### src/rtl/rlbp_pkg.sv
// Shared types and helpers for the RLBP scan sequencer.
// Holds the FSM state enum, sizing constants and the enabled-index search.
package rlbp_pkg;

  localparam int NUM_PIX_DEF = 12;
  localparam int IDX_W       = 4;
  localparam int RES_W       = 12;
  localparam logic [3:0] MAX_CYC = 4'd8;

  typedef enum logic [2:0] {IDLE, SELECT, RUN, CAPTURE, NEXT} state_t;

  typedef struct packed {
    logic             found;
    logic [IDX_W-1:0] idx;
  } nxt_t;

  // Lowest enabled index strictly above cur, or the lowest overall when from_start is set.
  function automatic nxt_t next_en(input logic [NUM_PIX_DEF-1:0] mask,
                                   input logic [IDX_W-1:0] cur,
                                   input logic from_start);
    nxt_t r;
    r = '0;
    for (int i = NUM_PIX_DEF-1; i >= 0; i--)
      if (mask[i] && (from_start || i > int'(cur))) begin
        r.found = 1'b1;
        r.idx   = IDX_W'(i);
      end
    return r;
  endfunction

  function automatic logic [NUM_PIX_DEF-1:0] pd_onehot(input logic [IDX_W-1:0] idx);
    return NUM_PIX_DEF'(1) << idx;
  endfunction

  // Zero means the maximum; anything above the maximum saturates.
  function automatic logic [3:0] norm_cycles(input logic [3:0] c);
    return (c == 4'd0 || c > MAX_CYC) ? MAX_CYC : c;
  endfunction

endpackage

### src/rtl/rlbp_res_fifo.sv
// Result FIFO: power-of-two depth, head read straight from the storage registers.
// A push into a full FIFO is accepted only when a pop happens in the same cycle.
module rlbp_res_fifo #(
  parameter int WIDTH = 12,
  parameter int DEPTH = 4,
  parameter int LVL_W = $clog2(DEPTH) + 1
) (
  input  logic             wb_clk_i,
  input  logic             wb_rst_i,
  input  logic             push,
  input  logic [WIDTH-1:0] din,
  input  logic             pop,
  output logic [WIDTH-1:0] dout,
  output logic             valid,
  output logic             full,
  output logic [LVL_W-1:0] level
);

  localparam int PW = $clog2(DEPTH);

  logic [WIDTH-1:0] mem [DEPTH];
  logic [PW-1:0]    wr_ptr, rd_ptr;
  logic             push_ok, pop_ok;

  assign valid   = (level != '0);
  assign full    = (level == LVL_W'(DEPTH));
  assign pop_ok  = pop & valid;
  assign push_ok = push & (~full | pop_ok);
  assign dout    = mem[rd_ptr];

  always_ff @(posedge wb_clk_i) begin
    if (wb_rst_i) begin
      wr_ptr <= '0;
      rd_ptr <= '0;
      level  <= '0;
      for (int i = 0; i < DEPTH; i++) mem[i] <= '0;
    end else begin
      if (push_ok) begin
        mem[wr_ptr] <= din;
        wr_ptr      <= wr_ptr + PW'(1);
      end
      if (pop_ok) rd_ptr <= rd_ptr + PW'(1);
      level <= level + LVL_W'(push_ok) - LVL_W'(pop_ok);
    end
  end

endmodule

### src/rtl/rlbp_scan_sequencer.sv
// Frame-scan controller: walks enabled photodiode pairs, counts conversions,
// captures the comparator shift register and queues {idx, data} for the host.
module rlbp_scan_sequencer
  import rlbp_pkg::*;
#(
  parameter int NUM_PIX    = 12,
  parameter int SETTLE     = 3,
  parameter int FIFO_DEPTH = 4
) (
  input  logic               wb_clk_i,
  input  logic               wb_rst_i,
  input  logic               go,
  input  logic               abort,
  input  logic [NUM_PIX-1:0] cfg_mask,
  input  logic [3:0]         cfg_cycles,
  input  logic               cfg_continuous,
  input  logic               conv_clr,
  input  logic [7:0]         sr_in,
  output logic [NUM_PIX-1:0] pd_a,
  output logic [NUM_PIX-1:0] pd_b,
  output logic               start,
  output logic               busy,
  output logic               frame_done,
  output logic               res_valid,
  output logic [RES_W-1:0]   res_data,
  input  logic               res_ready,
  output logic [2:0]         fifo_level
);

  state_t             state;
  logic [NUM_PIX-1:0] mask_q;
  logic [3:0]         cyc_q;
  logic               cont_q;
  logic [IDX_W-1:0]   idx;
  logic [3:0]         settle_cnt;
  logic [3:0]         cyc_cnt;
  logic               pop, push, fifo_full;
  nxt_t               nxt_hi, nxt_lo, go_lo;

  assign pd_b   = pd_a;
  assign pop    = res_ready & res_valid;
  // A discarded capture on abort must never reach the FIFO.
  assign push   = (state == CAPTURE) && (!fifo_full || pop) && !abort;
  assign nxt_hi = next_en(mask_q, idx, 1'b0);
  assign nxt_lo = next_en(mask_q, '0, 1'b1);
  assign go_lo  = next_en(cfg_mask, '0, 1'b1);

  always_ff @(posedge wb_clk_i) begin
    if (wb_rst_i) begin
      state      <= IDLE;
      mask_q     <= '0;
      cyc_q      <= '0;
      cont_q     <= 1'b0;
      idx        <= '0;
      settle_cnt <= '0;
      cyc_cnt    <= '0;
      pd_a       <= '0;
      start      <= 1'b0;
      busy       <= 1'b0;
      frame_done <= 1'b0;
    end else begin
      frame_done <= 1'b0;
      if (abort) begin
        state <= IDLE;
        pd_a  <= '0;
        start <= 1'b0;
        busy  <= 1'b0;
      end else begin
        case (state)
          IDLE: if (go) begin
            mask_q <= cfg_mask;
            cyc_q  <= norm_cycles(cfg_cycles);
            cont_q <= cfg_continuous;
            if (go_lo.found) begin
              state      <= SELECT;
              idx        <= go_lo.idx;
              pd_a       <= pd_onehot(go_lo.idx);
              settle_cnt <= 4'(SETTLE - 1);
              busy       <= 1'b1;
            end else begin
              frame_done <= 1'b1;
            end
          end
          SELECT: if (settle_cnt == 4'd0) begin
            state   <= RUN;
            start   <= 1'b1;
            cyc_cnt <= '0;
          end else begin
            settle_cnt <= settle_cnt - 4'd1;
          end
          RUN: if (conv_clr) begin
            if (cyc_cnt + 4'd1 == cyc_q) begin
              state <= CAPTURE;
              start <= 1'b0;
            end else begin
              cyc_cnt <= cyc_cnt + 4'd1;
            end
          end
          CAPTURE: if (push) begin
            state <= NEXT;
            pd_a  <= '0;
          end
          NEXT: begin
            if (nxt_hi.found) begin
              state      <= SELECT;
              idx        <= nxt_hi.idx;
              pd_a       <= pd_onehot(nxt_hi.idx);
              settle_cnt <= 4'(SETTLE - 1);
            end else begin
              frame_done <= 1'b1;
              if (cont_q) begin
                state      <= SELECT;
                idx        <= nxt_lo.idx;
                pd_a       <= pd_onehot(nxt_lo.idx);
                settle_cnt <= 4'(SETTLE - 1);
              end else begin
                state <= IDLE;
                busy  <= 1'b0;
              end
            end
          end
          default: state <= IDLE;
        endcase
      end
    end
  end

  rlbp_res_fifo #(.WIDTH(RES_W), .DEPTH(FIFO_DEPTH)) u_fifo (
    .wb_clk_i (wb_clk_i),
    .wb_rst_i (wb_rst_i),
    .push     (push),
    .din      ({idx, sr_in}),
    .pop      (pop),
    .dout     (res_data),
    .valid    (res_valid),
    .full     (fifo_full),
    .level    (fifo_level)
  );

endmodule
### config.mk
export PLATFORM = ihp-sg13g2
export DESIGN_NAME = rlbp_scan_sequencer
export DESIGN_NICKNAME = d
export VERILOG_FILES = /design/src/rtl/rlbp_pkg.sv /design/src/rtl/rlbp_res_fifo.sv /design/src/rtl/rlbp_scan_sequencer.sv
export SDC_FILE = /design/constraint.sdc
export NUM_CORES = 1
export LEC_CHECK = 0
export BUFFER_PORTS_ARGS = -buffer_cell sg13g2_buf_2
export CAP_MARGIN = 40
export CELL_PAD_IN_SITES_DETAIL_PLACEMENT = 0
export CELL_PAD_IN_SITES_GLOBAL_PLACEMENT = 1
export CORE_UTILIZATION = 43
export CTS_BUF_LIST = sg13g2_buf_4 sg13g2_buf_8
export DETAILED_ROUTE_END_ITERATION = 16
export PLACE_DENSITY_LB_ADDON = 0.12
export SYNTH_ARGS = -nofsm -noshare
export SYNTH_HDL_FRONTEND = slang
export SYNTH_SLANG_ARGS = --single-unit
### constraint.sdc
create_clock -name wb_clk_i -period 1.45 [get_ports wb_clk_i]
set_input_delay 0 -clock wb_clk_i [delete_from_list [all_inputs] [get_ports wb_clk_i]]
set_output_delay 0 -clock wb_clk_i [all_outputs]
set_load 0.02 [all_outputs]
==> results of run 1 <==
[worst register-to-register path, delay by kind of cell, from the launching register on]
family,cells,stage delay [ns]
compound gates,4,0.56
buf+inv,3,0.31
simple gates,3,0.28
flops,1,0.23
[routing by layer]
layer | global-route usage | wire length (um) | vias up
Metal3 | 0.138 | 10400 | 112
Metal4 | 0 | 460 | 4
Metal2 | 0.195 | 11600 | 2519
Metal1 | - | - | 2912
Metal5 | 0 | 22 | -
[cell families (layout without fill, tap and decap cells)]
logic type / Yosys count / after routing / share of synthesized area
buffers and inverters: 99 / 298 / 0.0805
AOI/OAI and AO/OA: 148 / 148 / 0.137
DFF: 104 / 104 / 0.470
and+or+nand+nor: 299 / 299 / 0.240
xor gates and xnor gates: 9 / 9 / 0.0120
muxes: 23 / 23 / 0.0607
other: 1 / 104 / 0.000669
[state kept, by name, summed over array words and instances (netlist names), 2 cells and up, named ones only]
signal	count
u_fifo.mem	48
mask_q	12
pd_a	12
cyc_cnt	4
cyc_q	4
idx	4
settle_cnt	4
state	3
u_fifo.level	3
u_fifo.rd_ptr	2
u_fifo.wr_ptr	2
[power groups by stage]
stage          combinational (mW)  sequential, mW  clock [mW]
5_1_grt                     0.606            3.96        1.75
2_1_floorplan               0.299            3.98           0
4_1_cts                     0.509            3.95        1.64
3_3_place_gp                0.443            3.99           0
6_report                    0.549            3.96        1.59
3_5_place_dp                0.444            3.99           0
[cell type report]
type                       count  share of cell area
sequential                   104               0.369
multi-input combinational    479               0.361
timing repair buffer         236               0.168
tie                          104              0.0546
clock buffer                  17              0.0290
inverter                      37              0.0152
clock inverter                 8             0.00315
[worst min path at each step]
stage               depth (start not counted)  slack, ns          endpoint            from
global placement                            3       0.19  u_fifo.mem[3][6]        sr_in[6]
detailed placement                          3       0.19            cont_q  cfg_continuous
CTS                                         3       0.03          cyc_q[3]   cfg_cycles[3]
global route                                3       0.02          cyc_q[3]   cfg_cycles[3]
finish                                      3       0.03          cyc_q[3]   cfg_cycles[3]
floorplan                                   2        0.1  u_fifo.mem[3][0]        sr_in[0]
[per-stage QoR]
stage	total power, mW	cell area [um2]	std cells	hold slack, ns
final	6.10	13800	985	0.0311
after CTS	6.10	13500	969	0.0266
after global placement	4.44	12500	907	0.187
after global routing	6.31	13800	985	0.0196
after floorplan	4.28	11600	786	0.0988
after detailed placement	4.44	12500	907	0.186
[cells in the final DEF, fill, tap and decap left out, drive strengths merged]
cell         netlist  routed
a22oi             14      14
inv               37      45
mux2              11      11
nand4              4       4
mux4              12      12
nand2            111     111
xor2               4       4
a221oi            13      13
and2              16      16
and4               3       3
nor4              13      13
or2               12      12
nand3b             8       8
dlygate4sd3        0      29
or3                4       4
a21oi             64      64
a21o              12      12
nand3             28      28
nand2b            14      14
xnor2              5       5
and3               3       3
tiehi              1     104
buf               62     224
nor2              36      36
o21ai             45      45
dfrbpq           104     104
nor3              19      19
nor2b             28      28
[timing repair]
action | in CTS | in global routing
pin swaps | 16 | 27
hold buffers | 29 | 0
resized for setup | 18 | 38
setup endpoints to repair | 19 | 62
endpoints found under the hold margin | 51 | 0
setup buffers | 8 | 18
==> flow_metrics.tcl, run 1 <==
set metrics [dict create \
    path_depth 10 \
    synth_cells 683 \
    worstSetupEndpoint "pd_a[0]" \
    cp.arrival_ns 1.62 \
    multiInputGateArea_um2 4990 \
    rows 41 \
    yosys.area.top_type_share 0.470 \
    synth.most_common_cell "nand2_1" \
    cp.required_ns 1.56 \
    clock_sinks 104 \
    htree_levels 4 \
    grt_max_degree 17 \
    post-place-ws_ns -0.125 \
    syn2layout_area_growth_pct 27.5 \
    cts_tree "done" \
    rsz0062_at_grt "yes" \
    violations "max-fanout violations, negative setup slack" \
    io_pins 74 \
    dr.pass1.iters 4 \
    ff2ff_path_depth 10 \
    internal-power_mw 5.06 \
    setup_ws_ns -0.0673 \
    path_cells "buf_8, nand2_2, a21o_1, a221oi_1, a22oi_1, nor4_2, buf_8, buf_8, nand2_1, o21ai_1" \
    slowest_delay_ns 0.23 \
    period_minus_slack_ns 1.52 \
    grt_pass1_vias 5745 \
    drtIter0Drc 281 \
    postRouteAntennaNets 0 \
    fin_worst_skew_ns 0.00279 \
    avgSynthCellArea_um2 15.9 \
    initial_utilization 0.442 \
    final_nets 1010 \
    slew_headroom 0.848 \
    drc 0 \
    cp-end-kind "register" \
    tap_cells 0 \
    synth.ff_latch_count 104 \
    tns_ns -0.579 \
    reg2reg_from "idx[1]" \
    wl_per_cell_um 22.9 \
    cpLargestDelayFamily "compound AO/OA/AOI/OAI gates" \
    die_height_um 194 \
    yosys_most_used_dff "dfrbpq_1" \
    yosysSeqAreaShare 0.470 \
    seq_area_um2 5110 \
    grt_pass1_wl_mm 35.8 \
    hpwl_mm 17.3 \
    port_buffers 73 \
    fmax_mhz 659 \
    wl_mm 22.6 \
    die_area_um2 37600 \
    rrSetupSlack_ns -0.07 \
    maxCapViolCount 0 \
    clk_latency_ns 0.24 \
    syn-cell-area_um2 10800 \
    clock_power_share 0.261 \
    drv_fanout 1 \
    crit_path_max_fanout 8 \
    yosys-top-cells-count "nand2_1, dfrbpq_1, a21oi_1" \
    cp-startpoint "idx[1]" \
    fin_crit_sh 1.05 \
    p_sw_mw 1.04 \
    gp_congestion 0.515 \
    max_slew.worst_pin.slew_ns 0.381 \
    crit_path_top_delay_cell "dfrbpq_2" \
    slew_violations 0 \
    min_path_type "in2reg" \
    path_class "reg2reg" \
    p_comb_frac 0.090 \
    yosysWarnings 1 \
    clockRootBuffer "buf_8" \
    r2r_end "pd_a[0]" \
    status "finished, violations left" \
    worst_path_most_repeated_cell "buf_8" \
    cts.clk_slew.worst_paths_ns 0.03 \
    clk_path_buf_depth 2 \
    core_um2 24500 \
    grtUsageTotal 0.0818 \
    viasPerCell 5.63 \
    ir_drop_v 0.00625 \
    fill_cells 1398 \
    setup_violations 13 \
    start_kind "register" \
    drive_above_1_share 0.172 \
    insertedDiodeCount 0 \
    power_leakage_nw 732 \
    vias 5547 \
    cts_made_buffers 17 \
    overflow 0 \
    synth.distinct_cells 41 \
    pwr-share-seq 0.649 \
    sw_frac_of_total 0.171 \
    antenna_found_initial 0 \
    die_w_um 194 \
    yosys-top-cells-area "dfrbpq_1, nand2_1, a21oi_1" \
    critical_path_buf_inv_count 3 \
    synth.largest_area_cell "dfrbpq_1" \
    p_per_area_nw_per_um2 441 \
    fin_util 0.563 \
    finalHoldViolCount 0 \
]
(Power assumes the default switching activity.)
==> inputs of run 2 (changes only) <==
- HOLD_SLACK_MARGIN: not set -> 0.12
==> run 2 against run 1 <==
Against the previous run: the run still ends with max-fanout violations, negative setup slack unresolved; first-iteration DRC count decreased by 10%; final area is 0.35% higher; sequential share of layout area is 0.13 points lower; count of clock-buffer cells in the layout unchanged; highest routed layer is now Metal4; critical endpoint unchanged.
==> flow_metrics.tcl, run 2 (synthesized netlist as in run 1, its figures left out) <==
set metrics [dict create \
    fin_worst_skew_ns 0.00379 \
    clock_power_share 0.261 \
    final_cell_mix "buf_1, tiehi, nand2_1" \
    regMostFlops "u_fifo.mem" \
    place_area_um2 12500 \
    setup_violations 13 \
    die_height_um 194 \
    wl_per_cell_um 22.8 \
    overflow 0 \
    cts_made_buffers 17 \
    sw_frac_of_total 0.171 \
    post-place-ws_ns -0.125 \
    p_comb_frac 0.091 \
    htree_levels 4 \
    vias 5530 \
    crit_path_max_fanout 8 \
    port_buffers 73 \
    wl_mm 22.5 \
    finalHoldViolCount 0 \
    die_area_um2 37600 \
    start_kind "register" \
    pwr-share-seq 0.648 \
    worstSetupEndpoint "pd_a[0]" \
    drc 0 \
    reg_top3 "u_fifo.mem: 48 flops, mask_q: 12 flops, pd_a: 12 flops" \
    drv_fanout 1 \
    postRouteAntennaNets 0 \
    die_w_um 194 \
    cp-end-kind "register" \
    fin_util 0.565 \
    maxCapViolCount 0 \
    largest_reg_flops 48 \
    p_sw_mw 1.04 \
    tap_cells 0 \
    clk_latency_ns 0.24 \
    finalInstanceArea_um2 13900 \
    drtIter0Drc 253 \
    fin_crit_sh 1.04 \
    cp.required_ns 1.55 \
    clockRootBuffer "buf_8" \
    final_nets 1013 \
    ir_drop_v 0.00625 \
    slew_violations 0 \
    power_leakage_nw 730 \
    cp.arrival_ns 1.62 \
    grt_pass1_wl_mm 35.8 \
    rrSetupSlack_ns -0.06 \
    rows 41 \
    antenna_found_initial 0 \
    slew_headroom 0.846 \
    min_path_type "in2reg" \
    dpl.cell_count 907 \
    hpwl_mm 17.3 \
    dr.pass1.iters 4 \
    period_minus_slack_ns 1.51 \
    final_common_cell "buf_1" \
    grtUsageTotal 0.0817 \
    r2r_end "pd_a[0]" \
    internal-power_mw 5.06 \
    clk_path_buf_depth 2 \
    tns_ns -0.535 \
    cp-startpoint "idx[1]" \
    status "finished, violations left" \
    syn2layout_area_growth_pct 28.0 \
    p_per_area_nw_per_um2 440 \
    path_class "reg2reg" \
    max_slew.worst_pin.slew_ns 0.385 \
    insertedDiodeCount 0 \
    viasPerCell 5.60 \
    instances_no_fill 988 \
    core_um2 24500 \
    gp_congestion 0.515 \
    grt_pass1_vias 5752 \
    violations "max-fanout violations, negative setup slack" \
    rsz0062_at_grt "yes" \
    io_pins 74 \
    reg2reg_from "idx[1]" \
    cts.clk_slew.worst_paths_ns 0.03 \
    grt_max_degree 17 \
    drive_above_1_share 0.171 \
    fill_cells 1394 \
    ff2ff_path_depth 10 \
    setup_ws_ns -0.0642 \
    fmax_mhz 660 \
    cts_tree "done" \
    initial_utilization 0.442 \
    clock_sinks 104 \
]
[run 2: changes by cell type in the layout (fill, tap and decap cells not counted), sizes merged]
cell and change:
dlygate4sd3 +3
[run 2: layout make-up]
class | instances | area, um2 | area share
multi-input combinational | 479 | 4990 | 0.360
clock buffer | 17 | 401 | 0.0289
clock inverter | 8 | 43.5 | 0.00314
tie | 104 | 755 | 0.0544
timing repair buffer | 239 | 2370 | 0.170
inverter | 37 | 210 | 0.0152
sequential | 104 | 5110 | 0.368
[run 2: metrics by stage]
step	hold WS [ns]	power, mW
floorplan	0.0988	4.28
global placement	0.187	4.44
detailed placement	0.186	4.44
finish	0.163	6.10
global route	0.170	6.32
CTS	0.137	6.11
[run 2: timing repair]
| item | 4_1_cts | 5_1_grt |
|---|---|---|
| hold endpoints to repair | 59 | 0 |
| hold buffers | 32 | 0 |
| setup endpoints to repair | 19 | 62 |
| setup buffers | 8 | 18 |
| pin swaps | 16 | 27 |
| gates resized for setup | 18 | 38 |
[run 2: power by group through the flow]
stage / combinational [mW] / sequential [mW] / clock [mW]
2_1_floorplan: 0.299 / 3.98 / 0
3_3_place_gp: 0.443 / 3.99 / 0
3_5_place_dp: 0.444 / 3.99 / 0
4_1_cts: 0.514 / 3.95 / 1.64
5_1_grt: 0.611 / 3.96 / 1.75
6_report: 0.553 / 3.96 / 1.59
[run 2: worst min path at each step]
stage | start | endpoint | slack, ns | depth (start not counted)
floorplan | sr_in[0] | u_fifo.mem[3][0] | 0.1 | 2
global placement | sr_in[6] | u_fifo.mem[3][6] | 0.19 | 3
detailed placement | cfg_continuous | cont_q | 0.19 | 3
CTS | abort | cont_q | 0.14 | 4
global route | abort | settle_cnt[3] | 0.17 | 3
finish | abort | settle_cnt[3] | 0.16 | 3
[run 2: worst max-delay path, cell delays in order, from the launching register on]
cell and delay, ns:
dfrbpq_2 0.24, buf_8 0.10, nand2_2 0.05, a21o_1 0.15, a221oi_1 0.21, a22oi_1 0.16, nor4_2 0.18, buf_8 0.13
buf_8 0.08, nand2_1 0.05, o21ai_1 0.04
[run 2: routing by layer]
metal,vias to the layer above,GRT usage,wire [um]
Metal1,2917,-,-
Metal2,2496,0.194,11500
Metal3,117,0.138,10400
Metal4,0,0,617
Metal5,-,0,0
==> inputs of run 3 (changes only) <==
- ABC_AREA: not set -> 1
- CORE_UTILIZATION: 43 -> 42
- GPL_ROUTABILITY_DRIVEN: not set -> 0
==> run 3 against run 2 <==
Against the previous run: the run still ends with max-fanout violations, negative setup slack unresolved; non-clock buffer count down 25; sequential power up 5%; via count down 5.1%; maximum frequency down 2.0%; synthesized area down 7.1%; clock skew up 0.00051 ns; register-to-register slack worse by 0.03 ns; clock power about the same; critical path depth up 4; core utilization about the same; largest power group unchanged.
==> flow_metrics.tcl, run 3 <==
set metrics [dict create \
    status "finished, violations left" \
    violations "max-fanout violations, negative setup slack" \
    seq_area_um2 5110 \
    die_height_um 190 \
    cts.clk_slew.worst_paths_ns 0.04 \
    die_area_um2 36100 \
    yosys.area.top_type_share 0.506 \
    reg_top3 "u_fifo.mem: 48 flops, mask_q: 12 flops, pd_a: 12 flops" \
    overflow 0 \
    viasPerCell 5.20 \
    synth.most_common_cell "nand2_1" \
    grt_pass1_vias 5412 \
    dr.pass1.iters 4 \
    final_cell_mix "nand2_1, tiehi, dfrbpq_1" \
    place_area_um2 11800 \
    timing.hold.ws_ns 0.274 \
    min_path_type "in2reg" \
    cts_made_buffers 17 \
    synth_cells 708 \
    finalHoldViolCount 0 \
    finalInstanceArea_um2 13200 \
    final_nets 1034 \
    multiInputGateArea_um2 4280 \
    wl_mm 21.1 \
    maxCapViolCount 0 \
    use_metal2 0.196 \
    drive_above_1_share 0.180 \
    synth.largest_area_cell "dfrbpq_1" \
    synth.distinct_cells 30 \
    vias 5248 \
    core_um2 23400 \
    slew_violations 0 \
    antenna_found_initial 0 \
    yosys-top-cells-area "dfrbpq_1, nand2_1, a21oi_1" \
    port_buffers 73 \
    initial_utilization 0.431 \
    insertedDiodeCount 0 \
    p_per_area_nw_per_um2 519 \
    drtIter0Drc 254 \
    io_pins 74 \
    start_kind "register" \
    max_slew.worst_pin.slew_ns 0.266 \
    yosysSeqAreaShare 0.506 \
    largest_reg_flops 48 \
    rsz0062_at_grt "yes" \
    fin_worst_skew_ns 0.00430 \
    top_usage_layer "Metal2" \
    crit_path_max_fanout 8 \
    use_metal3 0.129 \
    synth.ff_latch_count 104 \
    ir_drop_v 0.0145 \
    drc 0 \
    clk_latency_ns 0.23 \
    cts_tree "done" \
    fin_util 0.566 \
    die_w_um 190 \
    grt_max_degree 17 \
    htree_levels 4 \
    setup_ws_ns -0.0949 \
    rows 40 \
    power_leakage_nw 694 \
    tap_cells 0 \
    tns_ns -1.16 \
    yosys_most_used_dff "dfrbpq_1" \
    slew_headroom 0.894 \
    setup_violations 20 \
    final_common_cell "nand2_1" \
    metal4_usage 0.00148 \
    path_class "reg2reg" \
    grt_pass1_wl_mm 33.7 \
    regMostFlops "u_fifo.mem" \
    clockRootBuffer "buf_8" \
    fin_crit_sh 1.07 \
    clock_sinks 104 \
    cp-end-kind "register" \
    grtUsageTotal 0.0799 \
    wl_per_cell_um 21.0 \
    syn2layout_area_growth_pct 31.2 \
    clk_path_buf_depth 2 \
    syn-cell-area_um2 10100 \
    postRouteAntennaNets 0 \
    avgSynthCellArea_um2 14.2 \
    rrSetupSlack_ns -0.09 \
    fill_cells 1358 \
    yosys-top-cells-count "nand2_1, dfrbpq_1, a21oi_1" \
    period_minus_slack_ns 1.54 \
    cp.required_ns 1.57 \
    total_power_mw 6.86 \
    drv_fanout 1 \
    hpwl_mm 16.2 \
    fmax_mhz 647 \
    cp.arrival_ns 1.66 \
    yosysWarnings 1 \
]
run 3: changes by cell type in the layout (fill, tap and decap cells not counted), moves of 13 or more:
cell,previous run,this run
o21ai_1,45,78
nor2b_1,28,9
nand2_1,103,124
nor2_1,27,57
buf_1,105,91
inv_1,42,80
a21oi_1,63,84
and2_1,14,1
run 3: kinds of logic after synthesis:
logic type      after synthesis  synth area share
simple gates                286             0.233
compound gates              185             0.170
buf+inv                     125            0.0805
flops                       104             0.506
xor+xnor                      7            0.0101
other cells                   1          0.000720
run 3: path summary, 6_finish.rpt:
check	start	endpoint	depth (start not counted)
setup / recovery	idx[1]	pd_a[9]	14
hold / removal	cfg_mask[6]	frame_done	8
setup reg to reg	idx[1]	pd_a[9]	14
hold reg to reg	u_fifo.mem[0][10]	u_fifo.mem[0][10]	2
run 3: area by class of cell:
cell class,count,area share
clock buffers,17,0.0303
clock inverters,8,0.00329
inverters,84,0.0365
multi-input cells,478,0.324
flip-flops and latches,104,0.387
tie cells,104,0.0571
repair buffers,214,0.162
run 3: per-stage QoR:
stage,std cells,worst slack [ns]
after floorplan,811,0.0666
after global placement,922,-0.0383
after detailed placement,923,-0.153
after CTS,989,-0.0359
after global routing,1009,-0.215
final,1009,-0.0949
run 3: power breakdown:
group          switching, mW  internal (mW)  total (mW)
logic                  0.677          0.422        1.10
registers             0.0869           4.08        4.16
clock network          0.721          0.872        1.59
run 3: worst max-delay path, stage by stage, from the launching register on:
cell and delay (ns):
dfrbpq_2 0.20, nand2_2 0.07, o21ai_1 0.13, and2_2 0.15
nand2_2 0.06, nor2_2 0.08, nand2_2 0.07, nor2_2 0.10
nand2_2 0.07, and2_2 0.10, o21ai_1 0.09, buf_8 0.14
nand2_2 0.04, nor2b_2 0.08, nor2b_1 0.04
run 3: repair_timing:
action | CTS | global route
gates resized for setup | 17 | 36
hold buffers | 32 | 1
setup buffers | 9 | 21
pin swaps | 14 | 19
setup endpoints to repair | 21 | 69
hold endpoints to repair | 67 | 1
run 3: routing by layer:
metal   routed length [um]  up-vias
Metal5                   0        -
Metal4                 471        0
Metal3                9200       82
Metal2               11500     2297
Metal1                   -     2869
